`src/rtl/mem_bus_pkg.sv`:
```
// Shared types and default sizing for the memory bus master and its request queue.
package mem_bus_pkg;

  localparam int DEF_ADDR_WIDTH = 8;
  localparam int DEF_DATA_WIDTH = 16;
  localparam int DEF_FIFO_DEPTH = 4;
  localparam int DEF_TIMEOUT    = 15;

  typedef enum logic [1:0] {
    ST_IDLE = 2'd0,
    ST_BUSY = 2'd1,
    ST_RESP = 2'd2
  } state_t;

  // Queued command layout at default widths; the master mirrors this field order.
  typedef struct packed {
    logic                      wr_rd;
    logic [DEF_ADDR_WIDTH-1:0] addr;
    logic [DEF_DATA_WIDTH-1:0] wdata;
  } cmd_t;

  function automatic int cmd_width(input int addr_w, input int data_w);
    return 1 + addr_w + data_w;
  endfunction

endpackage

```
`src/rtl/mem_req_fifo.sv`:
```
// Synchronous request queue: power-of-2 depth, registered count, no full-bypass.
module mem_req_fifo #(
  parameter int DEPTH = 4,
  parameter int WIDTH = 25
) (
  input  logic             clk,
  input  logic             rst,
  input  logic             i_push,
  input  logic [WIDTH-1:0] i_wdata,
  input  logic             i_pop,
  output logic [WIDTH-1:0] o_rdata,
  output logic             o_full,
  output logic             o_empty
);

  localparam int AW = $clog2(DEPTH);
  localparam logic [AW:0] LP_FULL = (AW + 1)'(DEPTH);

  logic [WIDTH-1:0] r_mem [DEPTH];
  logic [AW-1:0]    r_wr_ptr;
  logic [AW-1:0]    r_rd_ptr;
  logic [AW:0]      r_count;
  logic             w_push;
  logic             w_pop;

  assign w_push  = i_push && !o_full;
  assign w_pop   = i_pop && !o_empty;
  assign o_full  = (r_count == LP_FULL);
  assign o_empty = (r_count == '0);
  assign o_rdata = r_mem[r_rd_ptr];

  // NOTE: storage has no reset; the pointers and count alone define what is valid.
  always_ff @(posedge clk) begin
    if (w_push) r_mem[r_wr_ptr] <= i_wdata;
  end

  // NOTE: sequential state uses non-blocking assignments so every flop samples pre-edge values.
  always_ff @(posedge clk or posedge rst) begin
    if (rst) begin
      r_wr_ptr <= '0;
      r_rd_ptr <= '0;
      r_count  <= '0;
    end else begin
      if (w_push) r_wr_ptr <= r_wr_ptr + AW'(1);
      if (w_pop)  r_rd_ptr <= r_rd_ptr + AW'(1);
      case ({w_push, w_pop})
        2'b10:   r_count <= r_count + (AW + 1)'(1);
        2'b01:   r_count <= r_count - (AW + 1)'(1);
        default: r_count <= r_count;
      endcase
    end
  end

endmodule

```
`src/rtl/mem_bus_master.sv`:
```
// Queued single-outstanding memory bus master with ready timeout and in-order responses.
module mem_bus_master
  import mem_bus_pkg::*;
#(
  parameter int ADDR_WIDTH = DEF_ADDR_WIDTH,
  parameter int DATA_WIDTH = DEF_DATA_WIDTH,
  parameter int FIFO_DEPTH = DEF_FIFO_DEPTH,
  parameter int TIMEOUT    = DEF_TIMEOUT
) (
  input  logic                  clk,
  input  logic                  reset,
  input  logic                  req_valid,
  output logic                  req_ready,
  input  logic                  req_wr_rd,
  input  logic [ADDR_WIDTH-1:0] req_addr,
  input  logic [DATA_WIDTH-1:0] req_wdata,
  output logic                  sel,
  output logic                  wr_rd,
  output logic [ADDR_WIDTH-1:0] addr,
  output logic [DATA_WIDTH-1:0] wdata,
  input  logic [DATA_WIDTH-1:0] mem_rdata,
  input  logic                  mem_ready,
  output logic                  rsp_valid,
  input  logic                  rsp_ready,
  output logic [DATA_WIDTH-1:0] rsp_rdata,
  output logic                  rsp_wr_rd,
  output logic                  rsp_err
);

  typedef struct packed {
    logic                  wr_rd;
    logic [ADDR_WIDTH-1:0] addr;
    logic [DATA_WIDTH-1:0] wdata;
  } req_cmd_t;

  localparam int CMD_W = cmd_width(ADDR_WIDTH, DATA_WIDTH);
  localparam int CW    = (TIMEOUT > 1) ? $clog2(TIMEOUT) : 1;

  state_t                r_state;
  state_t                w_next_state;
  req_cmd_t              w_push_cmd;
  req_cmd_t              w_head_cmd;
  logic                  w_full;
  logic                  w_empty;
  logic                  w_push;
  logic                  w_pop;
  logic                  w_handshake;
  logic                  w_timeout;
  logic [CW-1:0]         r_wait_cnt;
  logic                  r_sel;
  logic                  r_wr_rd;
  logic [ADDR_WIDTH-1:0] r_addr;
  logic [DATA_WIDTH-1:0] r_wdata;
  logic [DATA_WIDTH-1:0] r_rsp_rdata;
  logic                  r_rsp_wr_rd;
  logic                  r_rsp_err;

  assign w_push_cmd.wr_rd = req_wr_rd;
  assign w_push_cmd.addr  = req_addr;
  assign w_push_cmd.wdata = req_wdata;
  assign w_push           = req_valid && !w_full;
  assign req_ready        = !w_full;

  mem_req_fifo #(
    .DEPTH (FIFO_DEPTH),
    .WIDTH (CMD_W)
  ) u_req_fifo (
    .clk     (clk),
    .rst     (reset),
    .i_push  (w_push),
    .i_wdata (w_push_cmd),
    .i_pop   (w_pop),
    .o_rdata (w_head_cmd),
    .o_full  (w_full),
    .o_empty (w_empty)
  );

  // A completing handshake takes priority over a timeout on the same edge.
  assign w_handshake = r_sel && mem_ready;
  assign w_timeout   = r_sel && !mem_ready && (r_wait_cnt == CW'(TIMEOUT - 1));

  always_ff @(posedge clk or posedge reset) begin
    if (reset) r_state <= ST_IDLE;
    else       r_state <= w_next_state;
  end

  // NOTE: every output of this block gets a default first so no latch is inferred.
  always_comb begin
    w_next_state = r_state;
    w_pop        = 1'b0;
    case (r_state)
      ST_IDLE: begin
        if (!w_empty) begin
          w_pop        = 1'b1;
          w_next_state = ST_BUSY;
        end
      end
      ST_BUSY: begin
        if (w_handshake || w_timeout) w_next_state = ST_RESP;
      end
      ST_RESP: begin
        if (rsp_ready) w_next_state = ST_IDLE;
      end
      default: w_next_state = ST_IDLE;
    endcase
  end

  // The popped command loads straight into the bus registers; sel follows one edge later.
  always_ff @(posedge clk or posedge reset) begin
    if (reset) begin
      r_sel       <= 1'b0;
      r_wr_rd     <= 1'b0;
      r_addr      <= '0;
      r_wdata     <= '0;
      r_wait_cnt  <= '0;
      r_rsp_rdata <= '0;
      r_rsp_wr_rd <= 1'b0;
      r_rsp_err   <= 1'b0;
    end else begin
      if (w_pop) begin
        r_wr_rd    <= w_head_cmd.wr_rd;
        r_addr     <= w_head_cmd.addr;
        r_wdata    <= w_head_cmd.wdata;
        r_wait_cnt <= '0;
      end else if (r_sel && !mem_ready && !w_timeout) begin
        r_wait_cnt <= r_wait_cnt + CW'(1);
      end

      if (r_state == ST_BUSY) begin
        if (w_handshake || w_timeout) begin
          r_sel       <= 1'b0;
          r_rsp_wr_rd <= r_wr_rd;
          r_rsp_err   <= !w_handshake;
          r_rsp_rdata <= (w_handshake && !r_wr_rd) ? mem_rdata : '0;
        end else begin
          r_sel <= 1'b1;
        end
      end
    end
  end

  assign sel       = r_sel;
  assign wr_rd     = r_wr_rd;
  assign addr      = r_addr;
  assign wdata     = r_wdata;
  assign rsp_valid = (r_state == ST_RESP);
  assign rsp_rdata = r_rsp_rdata;
  assign rsp_wr_rd = r_rsp_wr_rd;
  assign rsp_err   = r_rsp_err;

endmodule

```
`config.mk`:
```
export PLATFORM = ihp-sg13g2
export DESIGN_NAME = mem_bus_master
export DESIGN_NICKNAME = d
export VERILOG_FILES = /design/src/rtl/mem_bus_pkg.sv /design/src/rtl/mem_req_fifo.sv /design/src/rtl/mem_bus_master.sv
export SDC_FILE = /design/constraint.sdc
export NUM_CORES = 1
export LEC_CHECK = 0
export BUFFER_PORTS_ARGS = -buffer_cell sg13g2_buf_2
export CORE_MARGIN = 24
export CORE_UTILIZATION = 30
export DETAILED_ROUTE_END_ITERATION = 10
export HOLD_SLACK_MARGIN = 0.03
export PLACE_DENSITY = 0.57
export SYNTH_ARGS = -nofsm -noshare
export SYNTH_HDL_FRONTEND = slang
export SYNTH_HIERARCHICAL = 1
export SYNTH_SLANG_ARGS = --single-unit
```
`constraint.sdc`:
```
create_clock -name clk -period 1.87 [get_ports clk]
set_clock_uncertainty 0.2 [all_clocks]
set_input_delay 0.374 -clock clk [delete_from_list [all_inputs] [get_ports clk]]
set_output_delay 0.374 -clock clk [all_outputs]
set_load 0.005 [all_outputs]
```
==> results of run 1 <==
[cell usage in the layout, fill, tap and decap left out]
master,synthesis,final
a21o_1,17,17
a21oi_1,4,4
a21oi_2,1,1
a221oi_1,2,2
a22oi_1,1,1
and2_1,17,17
and4_1,1,1
buf_1,5,32
buf_16,3,16
buf_2,5,98
buf_4,3,6
buf_8,10,38
dfrbpq_1,157,157
dlygate4sd3_1,0,43
inv_1,7,10
inv_2,1,1
mux2_1,122,122
mux2_2,5,5
mux4_1,25,25
nand2_1,6,6
nand2_2,3,3
nand2b_1,5,5
nand2b_2,1,1
nand3_1,4,4
nand3b_1,3,3
nand4_1,1,1
nor2_1,7,7
nor2_2,2,2
nor2b_1,6,6
nor2b_2,1,1
nor3_1,4,4
nor4_2,1,1
o21ai_1,3,3
tiehi,1,100
xnor2_1,3,3
xor2_1,4,4
[per-stage QoR]
stage	instances	cell area (sq um)
2_1_floorplan	540	13250
3_3_place_gp	655	14080
3_5_place_dp	655	14080
4_1_cts	750	16300
5_1_grt	750	16300
6_report	750	16300
[flip-flops by register name, summed over array words and instances (netlist names)]
signal / count
r_wait_cnt: 4
u_req_fifo/r_count: 3
u_req_fifo/r_mem: 100
r_state: 2
sel: 1
rsp_rdata: 16
addr: 8
u_req_fifo/r_wr_ptr: 2
wdata: 16
wr_rd: 1
u_req_fifo/r_rd_ptr: 2
rsp_err: 1
rsp_wr_rd: 1
[worst max-delay path: cells and delay by family, from the launching register on]
| kind | cells | cell delay (ns) |
|---|---|---|
| AO/OA/AOI/OAI | 1 | 0.10 |
| buffers and inverters | 2 | 0.24 |
| flip-flops | 1 | 0.21 |
| multiplexers | 1 | 0.18 |
| AND/OR/NAND/NOR | 5 | 0.64 |
[cell families (layout without fill, tap and decap cells)]
logic type | Yosys count | after routing | synth area share
AO/OA/AOI/OAI | 28 | 28 | 0.02664
XOR/XNOR | 7 | 7 | 0.008109
flip-flops | 157 | 157 | 0.6138
buffers and inverters | 34 | 244 | 0.04330
AND/OR/NAND/NOR | 62 | 62 | 0.04692
other | 1 | 100 | 0.0005792
multiplexers | 152 | 152 | 0.2606
[power groups by stage]
stage               Combinational, uW  Sequential, uW  Clock, uW
floorplan                        2880            7340          0
global placement                 3700            7520          0
CTS                              3830            7550       3720
global route                     4080            7680       3880
detailed placement               3750            7580          0
finish                           3740            7520       3670
[area by class of cell]
| class | count | area share |
|---|---|---|
| clock buffers | 49 | 0.09228 |
| flip-flops and latches | 157 | 0.4718 |
| tie cells | 100 | 0.04452 |
| multi-input cells | 249 | 0.2631 |
| clock inverters | 3 | 0.001002 |
| inverters | 8 | 0.002783 |
| repair buffers | 184 | 0.1244 |
[layer usage]
metal   up-vias  GRT usage  routed length [microns]
Metal3       17    0.08503                    11140
Metal1     2265          -                        -
Metal4        0          0                       57
Metal2     1855     0.1130                    12030
Metal5        -          0                        0
[worst max path at each step]
stage / start / to / slack (ns) / depth (start not counted)
6_report: u_req_fifo/r_count[0] / u_req_fifo/r_mem[1][9] / 0.17 / 9
5_1_grt: u_req_fifo/r_count[0] / u_req_fifo/r_mem[0][3] / 0.009 / 9
4_1_cts: u_req_fifo/r_count[0] / u_req_fifo/r_mem[1][7] / 0.14 / 9
3_5_place_dp: req_valid / u_req_fifo/r_mem[1][9] / 0.05 / 7
3_3_place_gp: req_valid / u_req_fifo/r_mem[1][12] / 0.09 / 7
2_1_floorplan: reset / addr[0] / 0.21 / 1
[repair_timing]
item	CTS	global route
setup buffers	0	0
hold endpoints to repair	111	0
hold buffers	43	0
==> metrics.cfg, run 1 <==
[run_status]
status=finished, violations left
violations=fanout limit

[detailed_routing]
dr.pass1.iters=4
wl_microns=23220
antenna_left=0
num_vias=4137
viasPerCell=5.516
wire_per_inst_microns=30.96
drc_errors=0
first_iter_violations=102

[floorplanning]
num_io_pins=92
start_util=0.3066
die_y_microns=252.4
n_tap_cell=0
die_area_sq_um=63690
die_w_microns=252.4
row_count=53
core_area_sq_um=40870

[pwr]
switching_share=0.2065
power.leakage_uw=1.667
p_sw_uw=3082
seqPwrFrac=0.504
power_frac_comb=0.250
internal_power_uw=11840
power_frac_clock=0.246
p_per_area_nw_per_um2=915.8
total_power_uw=14930
ir_drop_mv=19.49

[yosys]
yosysUniqueCellTypes=35
yosys.area.top_type=dfrbpq_1
syn_inst=441
synthTopCellsByCount=157 x dfrbpq_1, 122 x mux2_1, 25 x mux4_1, 17 x a21o_1, 17 x and2_1
yosysMostFrequentCell=dfrbpq_1
yosysTopAreaCellShare=0.6138
synth.ff_latch_count=157
synth_area_leaders=dfrbpq_1 61%, mux2_1 18%, mux4_1 7.6%
avgSynthCellArea_sq_um=28.41
yosys_warnings=4
yosysSeqAreaShare=0.6138
synth_ff_type=dfrbpq_1
synth_area_sq_um=12530

[timing]
timing.hold.ws_ns=0.07861
setup_violations=0
fmax_mhz=589.5
setup_ws_ns=0.1738
finalCritPeriodShare=0.9071
slew_violations=0
tns_ns=0
drv_fanout=1
rsz0062_at_grt=false
max_slew.worst_pin.slew_ns=0.3134
hold_violations=0
max-slew-margin-rel=0.8750
min_period_ns=1.696

[clocking]
cts-htree-levels=5
cts_buffers=49
clock_latency_ns=0.37
root_buffer=buf_8
path_clk_slew_ns=0.03
cts_sinks=157
cts_tree=built
cts_max_path_buffers=3
ctsResizeCount=0

[global_routing]
gr-usage-all-layers=0.04888
grt_start_max_net_pins=17
grt_pass1_wl_microns=35540
gr-total-overflow=0
grt_pass1_vias=4801
antenna_found_initial=0

[setup_path]
path_cells=nor2_2, nand2_2, inv_2, nor2b_1, nand2_2, a21oi_2, nor2b_2, buf_2, mux2_1
critPathKind=reg -> reg
reg2reg_from=u_req_fifo/r_count[0]
r2r_setup_slack_ns=0.17
end_kind=register
path_common_cell=nand2_2
reg2reg_depth=9
crit_arrival_ns=1.74
cp_max_fo=8
critPathSlowestCell=nor2b_2
max_stage_delay_ns=0.31
cp-start-kind=register
worstReg2RegEnd=u_req_fifo/r_mem[1][9]
required_ns=1.92

[finish]
layout.area.seq_sq_um=7691
multi_input_area_sq_um=4289
fin_util=0.3988
nets=795
layout-drive-gt1-share=0.2307
n_antenna_cell=0
fillers=2401
syn2layout_area_growth_pct=30.09

[placed_design]
gp_congestion=0.5586
pre_cts_slack_ns=0.05379
hpwlAfterDp_microns=17250
portBuffers=91

[min_path]
worstHoldStart=r_state[1]
min_to=r_state[0]
hold_path_class=reg -> reg
holdPathStages=1

[job]
maxCapViolations=0

(Power assumes the default switching activity.)
==> run 2: changes to the inputs <==
--- a/config.mk
+++ b/config.mk
@@ -10,7 +10,7 @@
 export CORE_UTILIZATION = 30
 export DETAILED_ROUTE_END_ITERATION = 10
 export HOLD_SLACK_MARGIN = 0.03
-export PLACE_DENSITY = 0.57
+export PLACE_DENSITY = 0.56
 export SYNTH_ARGS = -nofsm -noshare
 export SYNTH_HDL_FRONTEND = slang
 export SYNTH_HIERARCHICAL = 1
==> constraint.sdc (replaced) <==
create_clock -name clk -period 1.87 [get_ports clk]
set_clock_uncertainty 0.2 [all_clocks]
set_input_delay 0.374 -clock clk [delete_from_list [all_inputs] [get_ports clk]]
set_output_delay 0.374 -clock clk [all_outputs]
set_load 0.1 [all_outputs]
==> run 2 against run 1 <==
Effect of this change: the flow still finishes with violations (fanout limit); maximum frequency rose by 2.4%; sequential cell count unchanged; total power grew 11%; register-to-register slack improved by 0.04 ns; hold slack improved by 0.011 ns; worst setup slack improved by 0.039 ns; count of clock-buffer cells in the layout stayed put; critical path type unchanged; highest routed layer unchanged.
==> metrics.cfg, run 2 (synthesis results as in run 1) <==
[timing]
tns_ns=0  ; unchanged
setup_violations=0  ; unchanged
hold_violations=0  ; unchanged
rsz0062_at_grt=false
fmax_mhz=603.6  ; +2.4%
slew_violations=0  ; unchanged
max-slew-margin-rel=0.8482  ; -0.02683
min_period_ns=1.657  ; -0.03942 ns
drv_fanout=1  ; unchanged
max_slew.worst_pin.slew_ns=0.3807  ; +0.06728 ns
finalCritPeriodShare=0.8860  ; -0.02108
timing.hold.ws_ns=0.08919  ; +0.01057 ns

[setup_path]
path_depth=9  ; unchanged
max_stage_delay_ns=0.33  ; +0.02 ns
cp_max_fo=8  ; unchanged
r2r_setup_slack_ns=0.21  ; +0.04 ns
worstReg2RegEnd=u_req_fifo/r_mem[1][21]
critPathKind=reg -> reg
reg2reg_depth=9  ; unchanged
critPathSlowestCell=nor2b_2
cp-start-kind=register
end_kind=register
crit_buf_inv=2  ; unchanged
path_common_cell=nand2_2
endpoint=u_req_fifo/r_mem[1][21]
crit_arrival_ns=1.71  ; -0.03 ns
reg2reg_from=u_req_fifo/r_count[0]
path_cells=nor2_2, nand2_2, inv_2, nor2b_1, nand2_2, a21oi_2, nor2b_2, buf_8, mux2_1
required_ns=1.92  ; about the same
crit_start=u_req_fifo/r_count[0]
cp_top_family=simple AND/OR/NAND/NOR gates

[placed_design]
portBuffers=91  ; unchanged
gp_congestion=0.5398  ; -3.4%
place_area_sq_um=14110  ; +0.23%
placed_cells=651  ; -0.61%
hpwlAfterDp_microns=16810  ; -2.5%

[floorplanning]
die_area_sq_um=63690  ; unchanged
n_tap_cell=0  ; unchanged
num_io_pins=92  ; unchanged
die_w_microns=252.4  ; unchanged
row_count=53  ; unchanged
core_area_sq_um=40870  ; unchanged
start_util=0.3066  ; unchanged
die_y_microns=252.4  ; unchanged

[pwr]
internal_power_uw=11920  ; +0.64%
seqPwrFrac=0.453  ; -0.051
ir_drop_mv=7.081  ; -64%
p_sw_uw=4652  ; +51%
p_per_area_nw_per_um2=1015  ; +11%
power_frac_comb=0.326  ; +0.076
power.leakage_uw=1.670  ; +0.18%
switching_share=0.2807  ; +0.07422
power_frac_clock=0.221  ; -0.025

[finish]
instances_no_fill=746  ; -0.53%
final_common_cell=dfrbpq_1
fillers=2397  ; -0.17%
syn2layout_area_growth_pct=30.35
n_antenna_cell=0  ; unchanged
top_register=u_req_fifo/r_mem
layout-drive-gt1-share=0.2399  ; +0.009280
mostFrequentLayoutCells=157 x dfrbpq_1, 122 x mux2_1, 103 x buf_2
final_area_sq_um=16330  ; +0.20%
nets=791  ; -0.50%
largest_reg_flops=100  ; unchanged

[global_routing]
grt_pass1_vias=4873  ; +1.5%
grt_start_max_net_pins=17  ; unchanged
gr-usage-all-layers=0.04842  ; -0.0004599
gr-total-overflow=0  ; unchanged
grt_pass1_wl_microns=35120  ; -1.2%
antenna_found_initial=0  ; unchanged

[clocking]
cts-htree-levels=5  ; unchanged
clock_latency_ns=0.37  ; about the same
cts_buffers=49  ; unchanged
path_clk_slew_ns=0.03  ; about the same
cts_sinks=157  ; unchanged
root_buffer=buf_8
cts_tree=built
cts_max_path_buffers=3  ; unchanged
post-cts-setup-buffers=0  ; unchanged

[detailed_routing]
first_iter_violations=129  ; +26%
routedLengthmetal2_microns=11530  ; -4.1%
wl_microns=22710  ; -2.2%
route.metal3.wl_microns=11080  ; -0.51%
num_vias=4168  ; +0.75%
dr_wl_metal4_microns=98  ; +72%
wire_per_inst_microns=30.44  ; -1.7%
dr.pass1.iters=4  ; unchanged
viasPerCell=5.587  ; +1.3%
drc_errors=0  ; unchanged
antenna_left=0  ; unchanged

[min_path]
hold_path_class=reg -> reg

[run_status]
status=finished, violations left
violations=fanout limit

[job]
maxCapViolations=0  ; unchanged

==> run 2: cell count changes in the layout (fill, tap and decap cells not counted), sizes merged <==
cell	delta
buf	-4
==> run 2: stage by stage <==
| stage | total power, uW | worst slack [ns] | utilization |
|---|---|---|---|
| after floorplan | 11810 | 0.2136 | - |
| after CTS | 16760 | 0.1879 | 0.3996 |
| after detailed placement | 12980 | 0.1009 | 0.3453 |
| after global routing | 17300 | 0.07139 | 0.3996 |
| after global placement | 12880 | 0.09753 | 0.3453 |
| final | 16570 | 0.2132 | 0.3996 |
==> run 2: repair_timing <==
| action | in CTS | in global routing |
|---|---|---|
| gates resized for setup | 0 | 0 |
| hold endpoints to repair | 113 | 0 |
| endpoints found under the setup margin | 0 | 0 |
| hold buffers | 43 | 0 |
==> run 2: how the worst min path moves through the flow <==
| stage | startpoint | end | slack, ns | cells past startpoint |
|---|---|---|---|---|
| 5_1_grt | r_state[1] | r_state[0] | 0.11 | 1 |
| 4_1_cts | r_state[1] | r_state[0] | 0.1 | 1 |
| 3_3_place_gp | r_state[1] | r_state[0] | 0.07 | 1 |
| 2_1_floorplan | r_state[1] | r_state[0] | 0.05 | 1 |
| 6_report | r_state[1] | r_state[0] | 0.09 | 1 |
| 3_5_place_dp | r_state[1] | r_state[0] | 0.08 | 1 |
==> run 2: layout make-up <==
class	count	area, sq um	share of cell area
tie cells	100	725.8	0.04443
clock inverters	3	16.33	0.0009998
inverters	8	45.36	0.002777
flip-flops and latches	157	7691	0.4709
clock buffers	49	1504	0.09209
repair buffers	180	2061	0.1262
multi-input cells	249	4289	0.2626
==> run 2: per-layer routing <==
layer / global-route usage / part of all wire
Metal3: 0.08630 / 0.49
Metal4: 0 / 0.0043
Metal2: 0.1094 / 0.51
Metal5: 0 / 0
==> run 2: power groups by stage <==
stage	combinational (uW)	clock, uW	sequential (uW)
CTS	5500	3720	7540
detailed placement	5410	0	7570
finish	5410	3660	7510
floorplan	2910	0	8900
global route	5770	3870	7660
global placement	5370	0	7510
